This run uses the ASAP7 PDK with modified .lib files. The gates' delay, capacitance and power values were changed, so the results differ from those of the original ASAP7. The other PDK files (.lef, .gds, wire RC) are unchanged.

## config.mk

```make
export PLATFORM = asap7
export DESIGN_NAME = regfile_wb_arbiter
export DESIGN_NICKNAME = d
export VERILOG_FILES = /design/src/rtl/regfile_wb_arbiter.sv
export SDC_FILE = /design/constraint.sdc
export NUM_CORES = 1
export LEC_CHECK = 0
export ABC_AREA = 0
export BUFFER_PORTS_ARGS = -buffer_cell BUFx4_ASAP7_75t_R
export CORE_MARGIN = 2.5
export CORE_UTILIZATION = 57
export CORNER = TC
export DETAILED_ROUTE_END_ITERATION = 7
export PLACE_DENSITY = 0.82
export SLEW_MARGIN = 20
export SYNTH_ARGS = -nofsm -noshare
export SYNTH_HDL_FRONTEND = slang
export SYNTH_SLANG_ARGS = --single-unit
export TC_NLDM_LIB_FILES = /design/modified/asap7sc7p5t_AO_RVT_TT_nldm_211120.lib /design/modified/asap7sc7p5t_INVBUF_RVT_TT_nldm_220122.lib /design/modified/asap7sc7p5t_OA_RVT_TT_nldm_211120.lib /design/modified/asap7sc7p5t_SIMPLE_RVT_TT_nldm_211120.lib /design/modified/asap7sc7p5t_SEQ_RVT_TT_nldm_220123.lib
```

## constraint.sdc

```tcl
# times in ps, capacitances in fF
create_clock -name clk -period 445 [get_ports clk]
set_input_delay 0 -clock clk [delete_from_list [all_inputs] [get_ports clk]]
set_output_delay 0 -clock clk [all_outputs]
set_load 10 [all_outputs]
```

## src/rtl/regfile_wb_arbiter.sv

```systemverilog
// regfile_wb_arbiter
// Shares the single register-file write port between two writeback sources:
// port A (ALU/jump result) and port B (load data). Each port owns a one-entry
// holding buffer. At most one registered write leaves per cycle. A query port
// reports whether a register still has a write in flight.
module regfile_wb_arbiter #(
  parameter int ADDR_W = 5,
  parameter int DATA_W = 64
) (
  input  logic              clk,
  input  logic              reset,
  input  logic              a_valid,
  output logic              a_ready,
  input  logic [ADDR_W-1:0] a_addr,
  input  logic [DATA_W-1:0] a_data,
  input  logic              b_valid,
  output logic              b_ready,
  input  logic [ADDR_W-1:0] b_addr,
  input  logic [DATA_W-1:0] b_data,
  output logic              RegWrite,
  output logic [ADDR_W-1:0] write_reg_addr,
  output logic [DATA_W-1:0] write_reg_data,
  input  logic [ADDR_W-1:0] chk_addr,
  output logic              chk_hit
);

  typedef enum logic {
    PORT_A = 1'b0,
    PORT_B = 1'b1
  } port_e;

  // Holding buffers. The age bit is 1 on the entry that was loaded first;
  // it only matters while both buffers are valid.
  logic              bufa_valid, bufb_valid;
  logic [ADDR_W-1:0] bufa_addr,  bufb_addr;
  logic [DATA_W-1:0] bufa_data,  bufb_data;
  logic              bufa_age,   bufb_age;

  port_e rr_last;
  logic  grant_a, grant_b;
  logic  a_acc, b_acc;
  logic  a_load, b_load;

  // A port can take a new request when its buffer is empty or drains this cycle.
  assign a_ready = reset || !bufa_valid || grant_a;
  assign b_ready = reset || !bufb_valid || grant_b;

  assign a_acc  = a_valid && a_ready && !reset;
  assign b_acc  = b_valid && b_ready && !reset;
  // Writes to register 0 are accepted but never stored.
  assign a_load = a_acc && (a_addr != '0);
  assign b_load = b_acc && (b_addr != '0);

  // Pick at most one buffer: age decides same-register pairs, round-robin otherwise.
  always_comb begin
    // NOTE: every output of a combinational block gets a default first so no path leaves it unassigned and infers a latch.
    grant_a = 1'b0;
    grant_b = 1'b0;
    if (bufa_valid && bufb_valid) begin
      if (bufa_addr == bufb_addr) grant_a = bufa_age;
      else                        grant_a = (rr_last == PORT_B);
      grant_b = !grant_a;
    end else begin
      grant_a = bufa_valid;
      grant_b = bufb_valid;
    end
  end

  // Buffer fill/drain and relative age tracking.
  always_ff @(posedge clk) begin
    // NOTE: state is updated with non-blocking assignments so every register samples pre-edge values regardless of statement order.
    if (reset) begin
      // NOTE: only the valid/age bits are reset; addr/data are qualified by valid and never observed while it is low.
      bufa_valid <= 1'b0;
      bufb_valid <= 1'b0;
      bufa_age   <= 1'b0;
      bufb_age   <= 1'b0;
    end else begin
      if (a_acc)        bufa_valid <= (a_addr != '0);
      else if (grant_a) bufa_valid <= 1'b0;

      if (b_acc)        bufb_valid <= (b_addr != '0);
      else if (grant_b) bufb_valid <= 1'b0;

      if (a_load) begin
        bufa_addr <= a_addr;
        bufa_data <= a_data;
      end
      if (b_load) begin
        bufb_addr <= b_addr;
        bufb_data <= b_data;
      end

      // A fresh entry is younger than anything held; a same-cycle pair makes A older.
      if (a_load)      bufa_age <= b_load;
      else if (b_load) bufa_age <= 1'b1;

      if (b_load)      bufb_age <= 1'b0;
      else if (a_load) bufb_age <= 1'b1;
    end
  end

  // Registered write port and round-robin pointer.
  always_ff @(posedge clk) begin
    if (reset) begin
      RegWrite       <= 1'b0;
      write_reg_addr <= '0;
      write_reg_data <= '0;
      rr_last        <= PORT_B;
    end else if (grant_a) begin
      RegWrite       <= 1'b1;
      write_reg_addr <= bufa_addr;
      write_reg_data <= bufa_data;
      rr_last        <= PORT_A;
    end else if (grant_b) begin
      RegWrite       <= 1'b1;
      write_reg_addr <= bufb_addr;
      write_reg_data <= bufb_data;
      rr_last        <= PORT_B;
    end else begin
      RegWrite       <= 1'b0;
    end
  end

  // Pending-write query; register 0 never reports a hazard.
  assign chk_hit = !reset && (chk_addr != '0) &&
                   ((bufa_valid && bufa_addr == chk_addr) ||
                    (bufb_valid && bufb_addr == chk_addr) ||
                    (RegWrite   && write_reg_addr == chk_addr));

endmodule

```

## asap7_excerpts/config.mk

```make
# From asap7/config.mk (excerpt)
# The design's config.mk overrides what is set with ?=.
export DONT_USE_CELLS          = *x1p*_ASAP7* *xp*_ASAP7*
export DONT_USE_CELLS          += SDF* ICG*
export MIN_ROUTING_LAYER       ?= M2
export MIN_CLK_ROUTING_LAYER   ?= M4
export MAX_ROUTING_LAYER       ?= M7
```

## asap7_excerpts/tech.lef

```lef
# From asap7/lef/asap7_tech_1x_201209.lef (excerpt)
LAYER M1
  TYPE ROUTING ;
  DIRECTION VERTICAL ;
  PITCH 0.036 ;
  WIDTH 0.018 ;
END M1
LAYER M2
  TYPE ROUTING ;
  DIRECTION HORIZONTAL ;
  WIDTH 0.018 ;
  PITCH 0.045 0.036 ;
END M2
LAYER M3
  TYPE ROUTING ;
  DIRECTION VERTICAL ;
  PITCH 0.036 ;
  WIDTH 0.018 ;
END M3
LAYER M4
  TYPE ROUTING ;
  DIRECTION HORIZONTAL ;
  PITCH 0.048 ;
  WIDTH 0.024 ;
END M4
LAYER M5
  TYPE ROUTING ;
  DIRECTION VERTICAL ;
  PITCH 0.048 ;
  WIDTH 0.024 ;
END M5
LAYER M6
  TYPE ROUTING ;
  DIRECTION HORIZONTAL ;
  PITCH 0.064 ;
  WIDTH 0.032 ;
END M6
LAYER M7
  TYPE ROUTING ;
  DIRECTION VERTICAL ;
  PITCH 0.064 ;
  WIDTH 0.032 ;
  TYPE ROUTING ;
  DIRECTION VERTICAL ;
END M7
# From asap7/lef/asap7sc7p5t_28_R_1x_220121a.lef (excerpt)
SITE asap7sc7p5t
  CLASS CORE ;
  SIZE 0.054 BY 0.270 ;
END asap7sc7p5t
```

## asap7_excerpts/setRC.tcl

```tcl
# From asap7/setRC.tcl (excerpt)
# Resistance in kohm and capacitance in fF, per um of wire. Final timing uses extracted values instead.
set_layer_rc -layer M2 -resistance 4.62311E-02 -capacitance 1.84542E-01
set_layer_rc -layer M3 -resistance 3.63251E-02 -capacitance 1.53955E-01
set_layer_rc -layer M4 -resistance 2.03083E-02 -capacitance 1.89434E-01
set_layer_rc -layer M5 -resistance 1.93005E-02 -capacitance 1.71593E-01
set_layer_rc -layer M6 -resistance 1.18619E-02 -capacitance 1.76146E-01
set_layer_rc -layer M7 -resistance 1.25311E-02 -capacitance 1.47030E-01
set_wire_rc -signal -resistance 3.23151E-02 -capacitance 1.73323E-01
set_wire_rc -clock -resistance 5.13971E-02 -capacitance 1.44549E-01
```

## asap7_excerpts/modified/cells.lib

```liberty
/* modified .lib (not the original values) */
/* Excerpt of the modified library that the flow read. Cells: for some kinds of gate, the type with
   the most instances after synthesis. Some cells of the worst setup path after synthesis are
   included. Some of that path's arcs have their delay table, with only the index points near the
   path's slews and loads. Of an arc's conditions, only those that set its delay on the path are
   kept. Further tables are examples, with their first few index points only. All files have the
   units and conditions of the first. Other cells, attributes and tables are omitted. */
/* /design/modified/asap7sc7p5t_AO_RVT_TT_nldm_211120.lib (modified) */
library (asap7sc7p5t_AO_RVT_TT_nldm_211120) {
  delay_model : table_lookup;
  capacitive_load_unit (1,ff);
  leakage_power_unit : "1pW";
  time_unit : "1ps";
  voltage_unit : "1V";
  nom_voltage : 0.7;
  lu_table_template (delay_template_7x7_x1) {
    variable_1 : input_net_transition;
    variable_2 : total_output_net_capacitance;
  }
  cell (AO21x1_ASAP7_75t_R) {
    area : 0.08748;
    leakage_power () {
      value : 121.333;
    }
    pin (Y) {
      direction : output;
      function : "(A1 * A2) + (B)";
      timing () {
        related_pin : "A2";
        timing_sense : positive_unate;
        timing_type : combinational;
        cell_rise (delay_template_7x7_x1) {
          index_1 ("5, 10, 20");
          index_2 ("0.72, 1.44");
          values ( \
            "19.4924, 23.3219", \
            "21.2619, 25.0836", \
            "24.6188, 28.4266" \
          );
        }
      }
    }
    pin (A1) {
      direction : input;
      capacitance : 0.405898;
    }
    pin (A2) {
      direction : input;
      capacitance : 0.416115;
    }
    pin (B) {
      direction : input;
      capacitance : 0.416638;
    }
  }
}
/* /design/modified/asap7sc7p5t_INVBUF_RVT_TT_nldm_220122.lib (modified) */
library (asap7sc7p5t_INVBUF_RVT_TT_nldm_211120) {
  lu_table_template (delay_template_7x7_x1) {
    variable_1 : input_net_transition;
    variable_2 : total_output_net_capacitance;
  }
  power_lut_template (power_template_7x7_x1) {
    variable_1 : input_transition_time;
    variable_2 : total_output_net_capacitance;
  }
  cell (BUFx2_ASAP7_75t_R) {
    area : 0.0729;
    leakage_power () {
      value : 139.155;
    }
    pin (Y) {
      direction : output;
      function : "A";
      internal_power () {
        related_pin : "A";
        rise_power (power_template_7x7_x1) {
          index_1 ("5, 10, 20");
          index_2 ("1.44, 2.88, 5.76");
          values ( \
            "0.139034, 0.145683, 0.151687", \
            "0.136118, 0.142215, 0.149014", \
            "0.130049, 0.133941, 0.138306" \
          );
        }
      }
    }
    pin (A) {
      direction : input;
      capacitance : 0.454137;
    }
  }
  cell (BUFx6f_ASAP7_75t_R) {
    area : 0.1458;
    pin (Y) {
      direction : output;
      function : "A";
      timing () {
        related_pin : "A";
        timing_sense : positive_unate;
        timing_type : combinational;
        cell_rise (delay_template_7x7_x1) {
          index_1 ("20, 40, 80");
          index_2 ("2.88, 5.76");
          values ( \
            "22.6843, 25.452", \
            "28.4168, 31.2693", \
            "36.2334, 39.2197" \
          );
        }
        cell_fall (delay_template_7x7_x1) {
          index_1 ("5, 10, 20");
          index_2 ("2.88, 5.76");
          values ( \
            "18.2342, 20.8199", \
            "20.3387, 22.9266", \
            "24.4495, 27.0007" \
          );
        }
      }
    }
    pin (A) {
      direction : input;
      capacitance : 1.02244;
    }
  }
  cell (INVx1_ASAP7_75t_R) {
    area : 0.04374;
    leakage_power () {
      value : 51.6704;
    }
    pin (Y) {
      direction : output;
      function : "!A";
      timing () {
        related_pin : "A";
        timing_sense : negative_unate;
        timing_type : combinational;
        cell_rise (delay_template_7x7_x1) {
          index_1 ("5, 10, 20");
          index_2 ("0.72, 1.44, 2.88");
          values ( \
            "10.2226, 14.5651, 23.0517", \
            "12.8751, 17.1915, 25.6231", \
            "17.1579, 22.5975, 31.3236" \
          );
        }
      }
    }
    pin (A) {
      direction : input;
      capacitance : 0.526939;
    }
  }
}
/* /design/modified/asap7sc7p5t_OA_RVT_TT_nldm_211120.lib (modified) */
library (asap7sc7p5t_OA_RVT_TT_nldm_211120) {
  lu_table_template (delay_template_7x7_x1) {
    variable_1 : input_net_transition;
    variable_2 : total_output_net_capacitance;
  }
  cell (OA21x2_ASAP7_75t_R) {
    area : 0.10206;
    leakage_power () {
      value : 163.596;
    }
    pin (Y) {
      direction : output;
      function : "(A1 * B) + (A2 * B)";
      timing () {
        related_pin : "A1";
        timing_sense : positive_unate;
        timing_type : combinational;
        cell_rise (delay_template_7x7_x1) {
          index_1 ("5, 10");
          index_2 ("1.44, 2.88");
          values ( \
            "22.928, 26.9368", \
            "24.5812, 28.5873" \
          );
        }
      }
    }
    pin (A1) {
      direction : input;
      capacitance : 0.443747;
    }
    pin (A2) {
      direction : input;
      capacitance : 0.467913;
    }
    pin (B) {
      direction : input;
      capacitance : 0.458123;
    }
  }
}
/* /design/modified/asap7sc7p5t_SIMPLE_RVT_TT_nldm_211120.lib (modified) */
library (asap7sc7p5t_SIMPLE_RVT_TT_nldm_211120) {
  lu_table_template (delay_template_7x7_x1) {
    variable_1 : input_net_transition;
    variable_2 : total_output_net_capacitance;
  }
  power_lut_template (power_template_7x7_x1) {
    variable_1 : input_transition_time;
    variable_2 : total_output_net_capacitance;
  }
  cell (AND4x1_ASAP7_75t_R) {
    area : 0.10206;
    leakage_power () {
      value : 65.4107;
    }
    pin (Y) {
      direction : output;
      function : "(A * B * C * D)";
      timing () {
        related_pin : "A";
        timing_sense : positive_unate;
        timing_type : combinational;
        cell_rise (delay_template_7x7_x1) {
          index_1 ("5, 10");
          index_2 ("0.72, 1.44, 2.88");
          values ( \
            "34.6052, 40.0255, 49.1977", \
            "36.0884, 41.555, 50.6597" \
          );
        }
      }
      internal_power () {
        related_pin : "D";
        rise_power (power_template_7x7_x1) {
          index_1 ("5, 10");
          index_2 ("0.72, 1.44, 2.88");
          values ( \
            "0.0975483, 0.101002, 0.105515", \
            "0.0944664, 0.0978238, 0.102261" \
          );
        }
      }
    }
    pin (A) {
      direction : input;
      capacitance : 0.529212;
    }
    pin (B) {
      direction : input;
      capacitance : 0.491744;
    }
    pin (C) {
      direction : input;
      capacitance : 0.488881;
    }
    pin (D) {
      direction : input;
      capacitance : 0.505323;
    }
  }
  cell (NAND2x1_ASAP7_75t_R) {
    area : 0.08748;
    leakage_power () {
      value : 72.076;
    }
    pin (Y) {
      direction : output;
      function : "(!A) + (!B)";
    }
    pin (A) {
      direction : input;
      capacitance : 0.762441;
    }
    pin (B) {
      direction : input;
      capacitance : 0.762555;
    }
  }
  cell (NAND3x2_ASAP7_75t_R) {
    area : 0.2916;
    pin (Y) {
      direction : output;
      function : "(!A) + (!B) + (!C)";
      timing () {
        related_pin : "B";
        timing_sense : negative_unate;
        timing_type : combinational;
        cell_rise (delay_template_7x7_x1) {
          index_1 ("10, 20, 40");
          index_2 ("5.76, 11.52, 23.04");
          values ( \
            "35.8195, 53.8198, 89.289", \
            "41.2957, 59.2552, 94.9007", \
            "52.7878, 70.7692, 106.33" \
          );
        }
      }
    }
    pin (A) {
      direction : input;
      capacitance : 2.03576;
    }
    pin (B) {
      direction : input;
      capacitance : 1.98996;
    }
    pin (C) {
      direction : input;
      capacitance : 1.8362;
    }
  }
  cell (NOR2x1_ASAP7_75t_R) {
    area : 0.08748;
    leakage_power () {
      value : 100.937;
    }
    pin (Y) {
      direction : output;
      function : "(!A * !B)";
      timing () {
        related_pin : "A";
        timing_sense : negative_unate;
        timing_type : combinational;
        cell_rise (delay_template_7x7_x1) {
          index_1 ("5, 10, 20");
          index_2 ("0.72, 1.44, 2.88");
          values ( \
            "8.07165, 10.5117, 15.3186", \
            "9.37932, 11.8386, 16.6705", \
            "11.4555, 14.1921, 19.0499" \
          );
        }
      }
    }
    pin (A) {
      direction : input;
      capacitance : 0.851156;
    }
    pin (B) {
      direction : input;
      capacitance : 0.864603;
    }
  }
  cell (OR3x1_ASAP7_75t_R) {
    area : 0.08748;
    leakage_power () {
      value : 114.592;
    }
    pin (Y) {
      direction : output;
      function : "(A) + (B) + (C)";
    }
    pin (A) {
      direction : input;
      capacitance : 0.502783;
    }
    pin (B) {
      direction : input;
      capacitance : 0.470103;
    }
    pin (C) {
      direction : input;
      capacitance : 0.470346;
    }
  }
  cell (OR4x1_ASAP7_75t_R) {
    area : 0.10206;
    pin (Y) {
      direction : output;
      function : "(A) + (B) + (C) + (D)";
      timing () {
        related_pin : "C";
        timing_sense : positive_unate;
        timing_type : combinational;
        cell_fall (delay_template_7x7_x1) {
          index_1 ("10, 20, 40, 80");
          index_2 ("0.72, 1.44, 2.88");
          values ( \
            "41.0945, 45.613, 52.9466", \
            "43.3385, 47.8739, 55.1875", \
            "47.6212, 52.142, 59.4438", \
            "54.2842, 59.0069, 66.5938" \
          );
        }
      }
    }
    pin (A) {
      direction : input;
      capacitance : 0.506749;
    }
    pin (B) {
      direction : input;
      capacitance : 0.469077;
    }
    pin (C) {
      direction : input;
      capacitance : 0.46561;
    }
    pin (D) {
      direction : input;
      capacitance : 0.482147;
    }
  }
  cell (XNOR2x2_ASAP7_75t_R) {
    area : 0.16038;
    leakage_power () {
      value : 193.96;
    }
    pin (Y) {
      direction : output;
      function : "(A * B) + (!A * !B)";
    }
    pin (A) {
      direction : input;
      capacitance : 1.02129;
    }
    pin (B) {
      direction : input;
      capacitance : 0.987365;
    }
  }
  cell (XOR2x2_ASAP7_75t_R) {
    area : 0.16038;
    pin (Y) {
      direction : output;
      function : "(A * !B) + (!A * B)";
      timing () {
        related_pin : "A";
        timing_sense : positive_unate;
        timing_type : combinational;
        when : "!B";
        cell_fall (delay_template_7x7_x1) {
          index_1 ("10, 20, 40, 80");
          index_2 ("1.44, 2.88");
          values ( \
            "41.0702, 46.4697", \
            "45.8367, 51.2196", \
            "55.5609, 60.947", \
            "70.457, 76.1046" \
          );
        }
      }
    }
    pin (A) {
      direction : input;
      capacitance : 0.966879;
    }
    pin (B) {
      direction : input;
      capacitance : 1.02063;
    }
  }
}
/* /design/modified/asap7sc7p5t_SEQ_RVT_TT_nldm_220123.lib (modified) */
library (asap7sc7p5t_SEQ_RVT_TT_nldm_220123) {
  lu_table_template (delay_template_7x7) {
    variable_1 : input_net_transition;
    variable_2 : total_output_net_capacitance;
  }
  power_lut_template (passive_power_template_7x1) {
    variable_1 : input_transition_time;
  }
  cell (DFFHQNx1_ASAP7_75t_R) {
    area : 0.2916;
    leakage_power () {
      value : 273.387;
    }
    pin (QN) {
      direction : output;
      function : "IQN";
      timing () {
        related_pin : "CLK";
        timing_sense : non_unate;
        timing_type : rising_edge;
        cell_fall (delay_template_7x7) {
          index_1 ("5, 10");
          index_2 ("1.44, 2.88, 5.76");
          values ( \
            "47.5914, 55.4082, 67.0889", \
            "49.2245, 57.0421, 68.7232" \
          );
        }
      }
    }
    pin (CLK) {
      direction : input;
      capacitance : 0.408273;
      internal_power () {
        when : "(!D * !QN)";
        fall_power (passive_power_template_7x1) {
          index_1 ("5, 10");
          values ( \
            "0.395948, 0.393579" \
          );
        }
      }
    }
    pin (D) {
      direction : input;
      capacitance : 0.480587;
    }
    ff (IQN,IQNN) {
      clocked_on : "CLK";
      next_state : "!D";
    }
  }
}
```

Results with the modified .lib:
Yosys cells after proc, flatten, opt, wreduce, memory -nomap -nowiden
Cells that the tools add are included.
{"block": "word_totals", "output_inout_bits": 73, "input_bits": 147, "register_bits": 212, "word_cells": 65}
{"block": "op_classes", "reduce_logical": 31, "muxes": 18, "bitwise": 1, "n_eq_ne": 4}
{"operator": "64-bit 2-to-1 mux", "n": 2}
{"operator": "5-bit equality test", "n": 4}
{"operator": "5-bit nonzero test", "n": 3}
{"operator": "1-bit 2-to-1 mux", "n": 14}
{"operator": "1-bit logical AND", "n": 12}
{"operator": "5-bit 2-to-1 mux", "n": 2}
{"operator": "2-bit nonzero test", "n": 4}
{"operator": "1-bit logical OR", "n": 6}
{"operator": "1-bit logical NOT", "n": 4}
{"operator": "2-bit AND reduction", "n": 2}
{"operator": "1-bit inverter", "n": 1}

Longest topological paths before layout
{"block": "logic_depth", "ltp_word": 11, "depth_mapped": 9, "ltp_nobuf": 5}

Worst setup path after synthesis
OpenSTA, ideal clock, no wires.
{"block": "synth_path", "kind": "register -> register", "startpoint": "reg bufb_addr[3]", "endpoint": "reg bufb_data[54]", "slack_ps": 78.3, "stages_incl_launch_ff": 10, "t_arrival_ps": 352.7, "n_path_buf": 4, "required_time_ps": 430.9, "period_less_slack_ps": 366.7, "setup_ps": 14.1, "path_cell_list": "DFFHQNx1 XOR2x2 OR3x1 OR4x1 BUFx6f BUFx12f NAND3x2 BUFx6f AO21x1 BUFx3"}
{"block": "synth_between", "elab_chain_len": 10}
{"item": "start, declared", "line": "35", "rtl": "logic [ADDR_W-1:0] bufa_addr, bufb_addr;"}
{"item": "start signal, assigned", "line": "90", "rtl": "bufb_addr <= b_addr;"}
{"item": "5-bit equality test", "line": "60", "rtl": "if (bufa_addr == bufb_addr) grant_a = bufa_age;"}
{"item": "1-bit 2-to-1 mux", "line": "60"}
{"item": "1-bit 2-to-1 mux", "line": "59", "rtl": "if (bufa_valid && bufb_valid) begin"}
{"item": "1-bit logical NOT", "line": "62", "rtl": "grant_b = !grant_a;"}
{"item": "1-bit 2-to-1 mux", "line": "59"}
{"item": "1-bit logical OR", "line": "46", "rtl": "assign b_ready = reset || !bufb_valid || grant_b;"}
{"item": "1-bit logical AND (2 in series)", "line": "49", "rtl": "assign b_acc = b_valid && b_ready && !reset;"}
{"item": "1-bit logical AND", "line": "52", "rtl": "assign b_load = b_acc && (b_addr != '0);"}
{"item": "2-bit AND reduction (no line)"}
{"item": "end signal, assigned", "line": "91", "rtl": "bufb_data <= b_data;"}
{"item": "end, declared", "line": "36", "rtl": "logic [DATA_W-1:0] bufa_data, bufb_data;"}
No other way between the ends. The select of a mux whose other input is x is not followed.
A chain may end at the register's enable or synchronous reset.

Worst setup path in the final report
{"block": "layout_path", "startpoint": "reg bufb_addr[0]", "endpoint": "reg bufa_data[61]"}
{"block": "layout_between", "elab_chain_len": 9}
{"item": "5-bit equality test", "line": "60"}
{"item": "1-bit 2-to-1 mux", "line": "60"}
{"item": "1-bit 2-to-1 mux (2 in series)", "line": "59"}
{"item": "1-bit logical OR", "line": "45", "rtl": "assign a_ready = reset || !bufa_valid || grant_a;"}
{"item": "1-bit logical AND (2 in series)", "line": "48", "rtl": "assign a_acc = a_valid && a_ready && !reset;"}
{"item": "1-bit logical AND", "line": "51", "rtl": "assign a_load = a_acc && (a_addr != '0);"}
{"item": "2-bit AND reduction (no line)"}
{"item": "end signal, assigned", "line": "87", "rtl": "bufa_data <= a_data;"}
{"item": "end, declared", "line": "36"}
No other way between the ends. The select of a mux whose other input is x is not followed.

Use of the excerpt's cells after synthesis
{"cell": "INVx1", "n": 213, "area_um2": 9.317}
{"cell": "DFFHQNx1", "n": 212, "area_um2": 61.819}
{"cell": "BUFx2", "n": 173, "area_um2": 12.612}
{"cell": "AO21x1", "n": 143, "area_um2": 12.510}
{"cell": "AND4x1", "n": 139, "area_um2": 14.186}
{"cell": "NOR2x1", "n": 70, "area_um2": 6.124}
{"cell": "XNOR2x2", "n": 12, "area_um2": 1.925}
{"cell": "BUFx6f", "n": 8, "area_um2": 1.166}
{"cell": "NAND2x1", "n": 7, "area_um2": 0.612}
{"cell": "XOR2x2", "n": 6, "area_um2": 0.962}
{"cell": "OR3x1", "n": 6, "area_um2": 0.525}
{"cell": "OA21x2", "n": 4, "area_um2": 0.408}
{"cell": "OR4x1", "n": 4, "area_um2": 0.408}
{"cell": "NAND3x2", "n": 3, "area_um2": 0.875}
{"cell": "other types (15)", "n": 299, "area_um2": 38.914}
{"cell": "all cells", "n": 1299, "area_um2": 162.363}

Worst setup path after synthesis, arc by arc
OpenSTA, ideal clock, no wires.
{"block": "synth_launch", "kind": "register -> register", "launch_clock_arrival_ps": 0.0}
{"cell": "DFFHQNx1", "pins": "CLK -> QN", "edge_in_out": "rise -> fall", "in_slew_ps": 0.0, "load_fF": 2.51, "cell_delay_ps": 51.8, "t_out_ps": 51.8}
{"cell": "XOR2x2", "pins": "A -> Y", "edge_in_out": "fall -> fall", "in_slew_ps": 30.5, "load_fF": 1.52, "cell_delay_ps": 51.2, "t_out_ps": 103.0}
{"cell": "OR3x1", "pins": "C -> Y", "edge_in_out": "fall -> fall", "in_slew_ps": 18.5, "load_fF": 1.88, "cell_delay_ps": 40.2, "t_out_ps": 143.3}
{"cell": "OR4x1", "pins": "C -> Y", "edge_in_out": "fall -> fall", "in_slew_ps": 21.8, "load_fF": 1.02, "cell_delay_ps": 45.6, "t_out_ps": 188.9}
{"cell": "BUFx6f", "pins": "A -> Y", "edge_in_out": "fall -> fall", "in_slew_ps": 18.1, "load_fF": 4.71, "cell_delay_ps": 25.3, "t_out_ps": 214.2}
{"cell": "BUFx12f", "pins": "A -> Y", "edge_in_out": "fall -> fall", "in_slew_ps": 11.7, "load_fF": 6.21, "cell_delay_ps": 21.7, "t_out_ps": 235.9}
{"cell": "NAND3x2", "pins": "B -> Y", "edge_in_out": "fall -> rise", "in_slew_ps": 10.2, "load_fF": 7.15, "cell_delay_ps": 40.3, "t_out_ps": 276.2}
{"cell": "BUFx6f", "pins": "A -> Y", "edge_in_out": "rise -> rise", "in_slew_ps": 70.9, "load_fF": 4.55, "cell_delay_ps": 36.2, "t_out_ps": 312.4}
{"cell": "AO21x1", "pins": "A2 -> Y", "edge_in_out": "rise -> rise", "in_slew_ps": 15.1, "load_fF": 0.54, "cell_delay_ps": 22.0, "t_out_ps": 334.4}
{"cell": "BUFx3", "pins": "A -> Y", "edge_in_out": "rise -> rise", "in_slew_ps": 11.2, "load_fF": 0.48, "cell_delay_ps": 18.3, "t_out_ps": 352.7}
{"block": "synth_path_end", "t_arrival_ps": 352.7, "required_time_ps": 430.9, "slack_ps": 78.3}

Results with the modified .lib:
==> flow_metrics.py <==
metrics = {
    "outcome": {
        "status": "finished clean",
    },
    "logic_synthesis": {
        "syn_nets": 1446,
        "synth_area_um2": 162,
        "synthCells": 1299,
        "synth_fa_ha_area_share_pct": 0,
        "synth_top_area_share_pct": 38.1,
        "yosys.area.top_type": "DFFHQNx1",
        "yosys_warnings": 1,
        "ys_seq_area_share_pct": 38.1,
        "ys_top_cells_by_area": "DFFHQNx1, AO211x2, AND4x1",
        "netlist_top_cells_count": "INVx1, DFFHQNx1, BUFx2, AO21x1, AND4x1",
        "synth_cell_type_count": 29,
        "synth_most_common_cell": "INVx1",
        "synth_compound_area_share_pct": 18.3,
        "ys.flop_type": "DFFHQNx1",
        "syn_avg_cell_area_um2": 0.125,
        "synthSimpleGateAreaFrac_pct": 23.5,
        "synth_xor_area_share_pct": 1.78,
        "ys_ff_latch": 212,
        "async_reset_ff_share_pct": 0,
        "synth_comb_area_leader": "simple AND/OR/NAND/NOR gates",
    },
    "global_route": {
        "grtUsageTotal_pct": 10.1,
        "grt_overflow_total": 0,
        "grt_pass1_wl_mm": 6.32,
        "grt_pass1_vias": 11900,
        "grt_max_degree": 75,
    },
    "cts": {
        "clk_pin_slew_worst_paths_ps": 17,
        "clockRootBuffer": "BUFx4",
        "numClockSinks": 212,
        "clk_latency_ps": 111,
        "cts_buffers": 27,
        "htree_num_levels": 1,
        "cts_resized": 0,
        "cts_tree": "built",
        "cts_setup_buffers": 0,
        "hold_buffers": 292,
        "clockBufferDepth": 3,
    },
    "timing": {
        "max-slew-margin-rel_pct": 43.2,
        "finalCritPeriodShare_pct": 96.2,
        "fmax_ghz": 2.34,
        "finalHoldViolCount": 0,
        "fin_skew_ps": 7.82,
        "setup_tns_ps": 0,
        "rsz0062_at_grt": "no",
        "holdWs_ps": 3.91,
        "finalSetupViolCount": 0,
        "slew_violations": 0,
        "tightest_slew_ps": 182,
        "post-route-min-period_ps": 428,
    },
    "placed_design": {
        "hpwl_mm": 2.66,
        "io_buffers": 219,
        "gp_congestion": 0.561,
        "dpl_cell_area_um2": 171,
    },
    "critical_path": {
        "setup.worst_path.class": "flip-flop to flip-flop",
        "worstPathArrival_ps": 532,
        "cp-start-kind": "flip-flop",
        "timing.rr.end": "bufa_data[61]",
        "cp-end-kind": "flip-flop",
        "r2r_setup_slack_ps": 17,
        "timing.rr.start": "bufb_addr[0]",
        "crit_path_max_fanout": 58,
        "worstPathRequired_ps": 549,
        "ff2ff_path_depth": 8,
    },
    "power_and_ir_drop": {
        "leakage_nw": 205,
        "power_mw": 1.35,
        "p_per_area_mw_per_mm2": 6210,
        "peakVddDrop_mv": 2.92,
    },
    "cells_and_area": {
        "fin_area_um2": 218,
        "post_route_cells_drive_above_1_share_pct": 54.0,
        "fin_util_pct": 78.7,
        "area_growth_syn_to_layout_pct": 34.0,
        "fillers": 1003,
        "nets": 2021,
        "antennaDiodeCount": 0,
    },
    "die": {
        "dieArea_um2": 479,
        "initial_core_util_pct": 58.7,
        "chipWidth_um": 21.9,
        "fp-row-count": 61,
        "io_pins": 220,
        "die_y_um": 21.9,
        "core_area_um2": 277,
    },
    "detailed_routing": {
        "drt_iter0_drc": 295,
        "remaining_drc_errors": 0,
        "vias": 14100,
        "drt_pass1_iterations": 4,
        "finalWirelength_mm": 4.78,
        "dr_wl_m3_mm": 2.42,
        "detail_route.wl_per_cell_um": 2.37,
        "viasPerCell": 6.98,
        "wl_m4_um": 607,
        "wl_m2_mm": 1.46,
        "ant_nets": 0,
    },
    "hold_path": {
        "hold_path.startpoint": "a_data[44]",
        "hold_depth": 6,
        "hold_class": "primary input to flip-flop",
        "whs_endpoint": "bufa_data[44]",
    },
    "flow_run": {
        "max_cap_viol_count": 0,
    },
}
report_power, final:
| group | internal, mW | switching [mW] | total (mW) |
|---|---|---|---|
| registers | 0.468 | 0.0333 | 0.501 |
| clock network | 0.211 | 0.188 | 0.399 |
| logic | 0.220 | 0.231 | 0.451 |
| total | 0.899 | 0.452 | 1.35 |
critical path, cell delays in order (launching register included):
cell,delay [ps]
DFFHQNx1,60
XNOR2x2,63
AND2x2,35
OA21x2,50
BUFx6f,46
AND4x1,58
BUFx2,26
AO21x1,25
BUFx2,23
sequential cells by signal, summed over array words and instances, names as in the netlist:
| name | count |
|---|---|
| RegWrite | 1 |
| bufa_addr | 5 |
| bufa_age | 1 |
| bufa_data | 64 |
| bufa_valid | 1 |
| bufb_addr | 5 |
| bufb_data | 64 |
| bufb_valid | 1 |
| rr_last | 1 |
| write_reg_addr | 5 |
| write_reg_data | 64 |
worst max-delay path by stage:
stage	from	end	cells past startpoint
floorplan	bufb_addr[3]	bufb_data[54]	9
global placement	bufb_addr[3]	write_reg_data[33]	6
detailed placement	bufb_addr[1]	write_reg_data[31]	6
CTS	bufb_addr[1]	a_ready	6
global route	bufb_addr[0]	bufa_data[28]	7
finish	bufb_addr[0]	bufa_data[61]	8
routing by layer:
metal	up-vias	part of all wire, %	GRT usage, %
M1	5402	-	-
M2	7350	31	20.2
M5	0	6.0	4.10
M7	-	0	0
M3	1103	51	20.9
M6	0	0	0
M4	210	13	4.10
area by class of cell:
cell class,count,area [µm²],area share [%]
Clock buffer,44,6.36,2.92
Tap cell,122,3.56,1.63
Inverter,213,9.32,4.28
Sequential cell,212,61.8,28.4
Clock inverter,3,0.219,0.100
Multi-Input combinational cell,619,70.8,32.5
Timing Repair Buffer,801,65.6,30.1
kinds of logic after synthesis:
kind of cell / count (synthesis)
buf+inv: 468
simple gates: 380
compound gates: 221
flops: 212
xor+xnor: 18
layout by cell type (no fill, tap or decap), types with 12 or more instances in the layout:
cell type	Yosys	final
AO211x2	69	69
BUFx8	0	24
BUFx4	0	222
AO21x1	143	142
INVx1	213	213
AND5x1	69	69
BUFx3	72	19
AND4x1	139	139
BUFx2	173	565
DFFHQNx1	212	212
XNOR2x2	12	12
AND2x2	71	71
NOR2x1	70	70
through the flow:
step           std cells  worst slack, ps
2_1_floorplan       1299             78.3
3_3_place_gp        1411             61.9
3_5_place_dp        1411             57.6
4_1_cts             1750             32.0
5_1_grt             2014             13.2
6_report            2014             16.8
No activity file was read; power rests on OpenSTA's default activity.
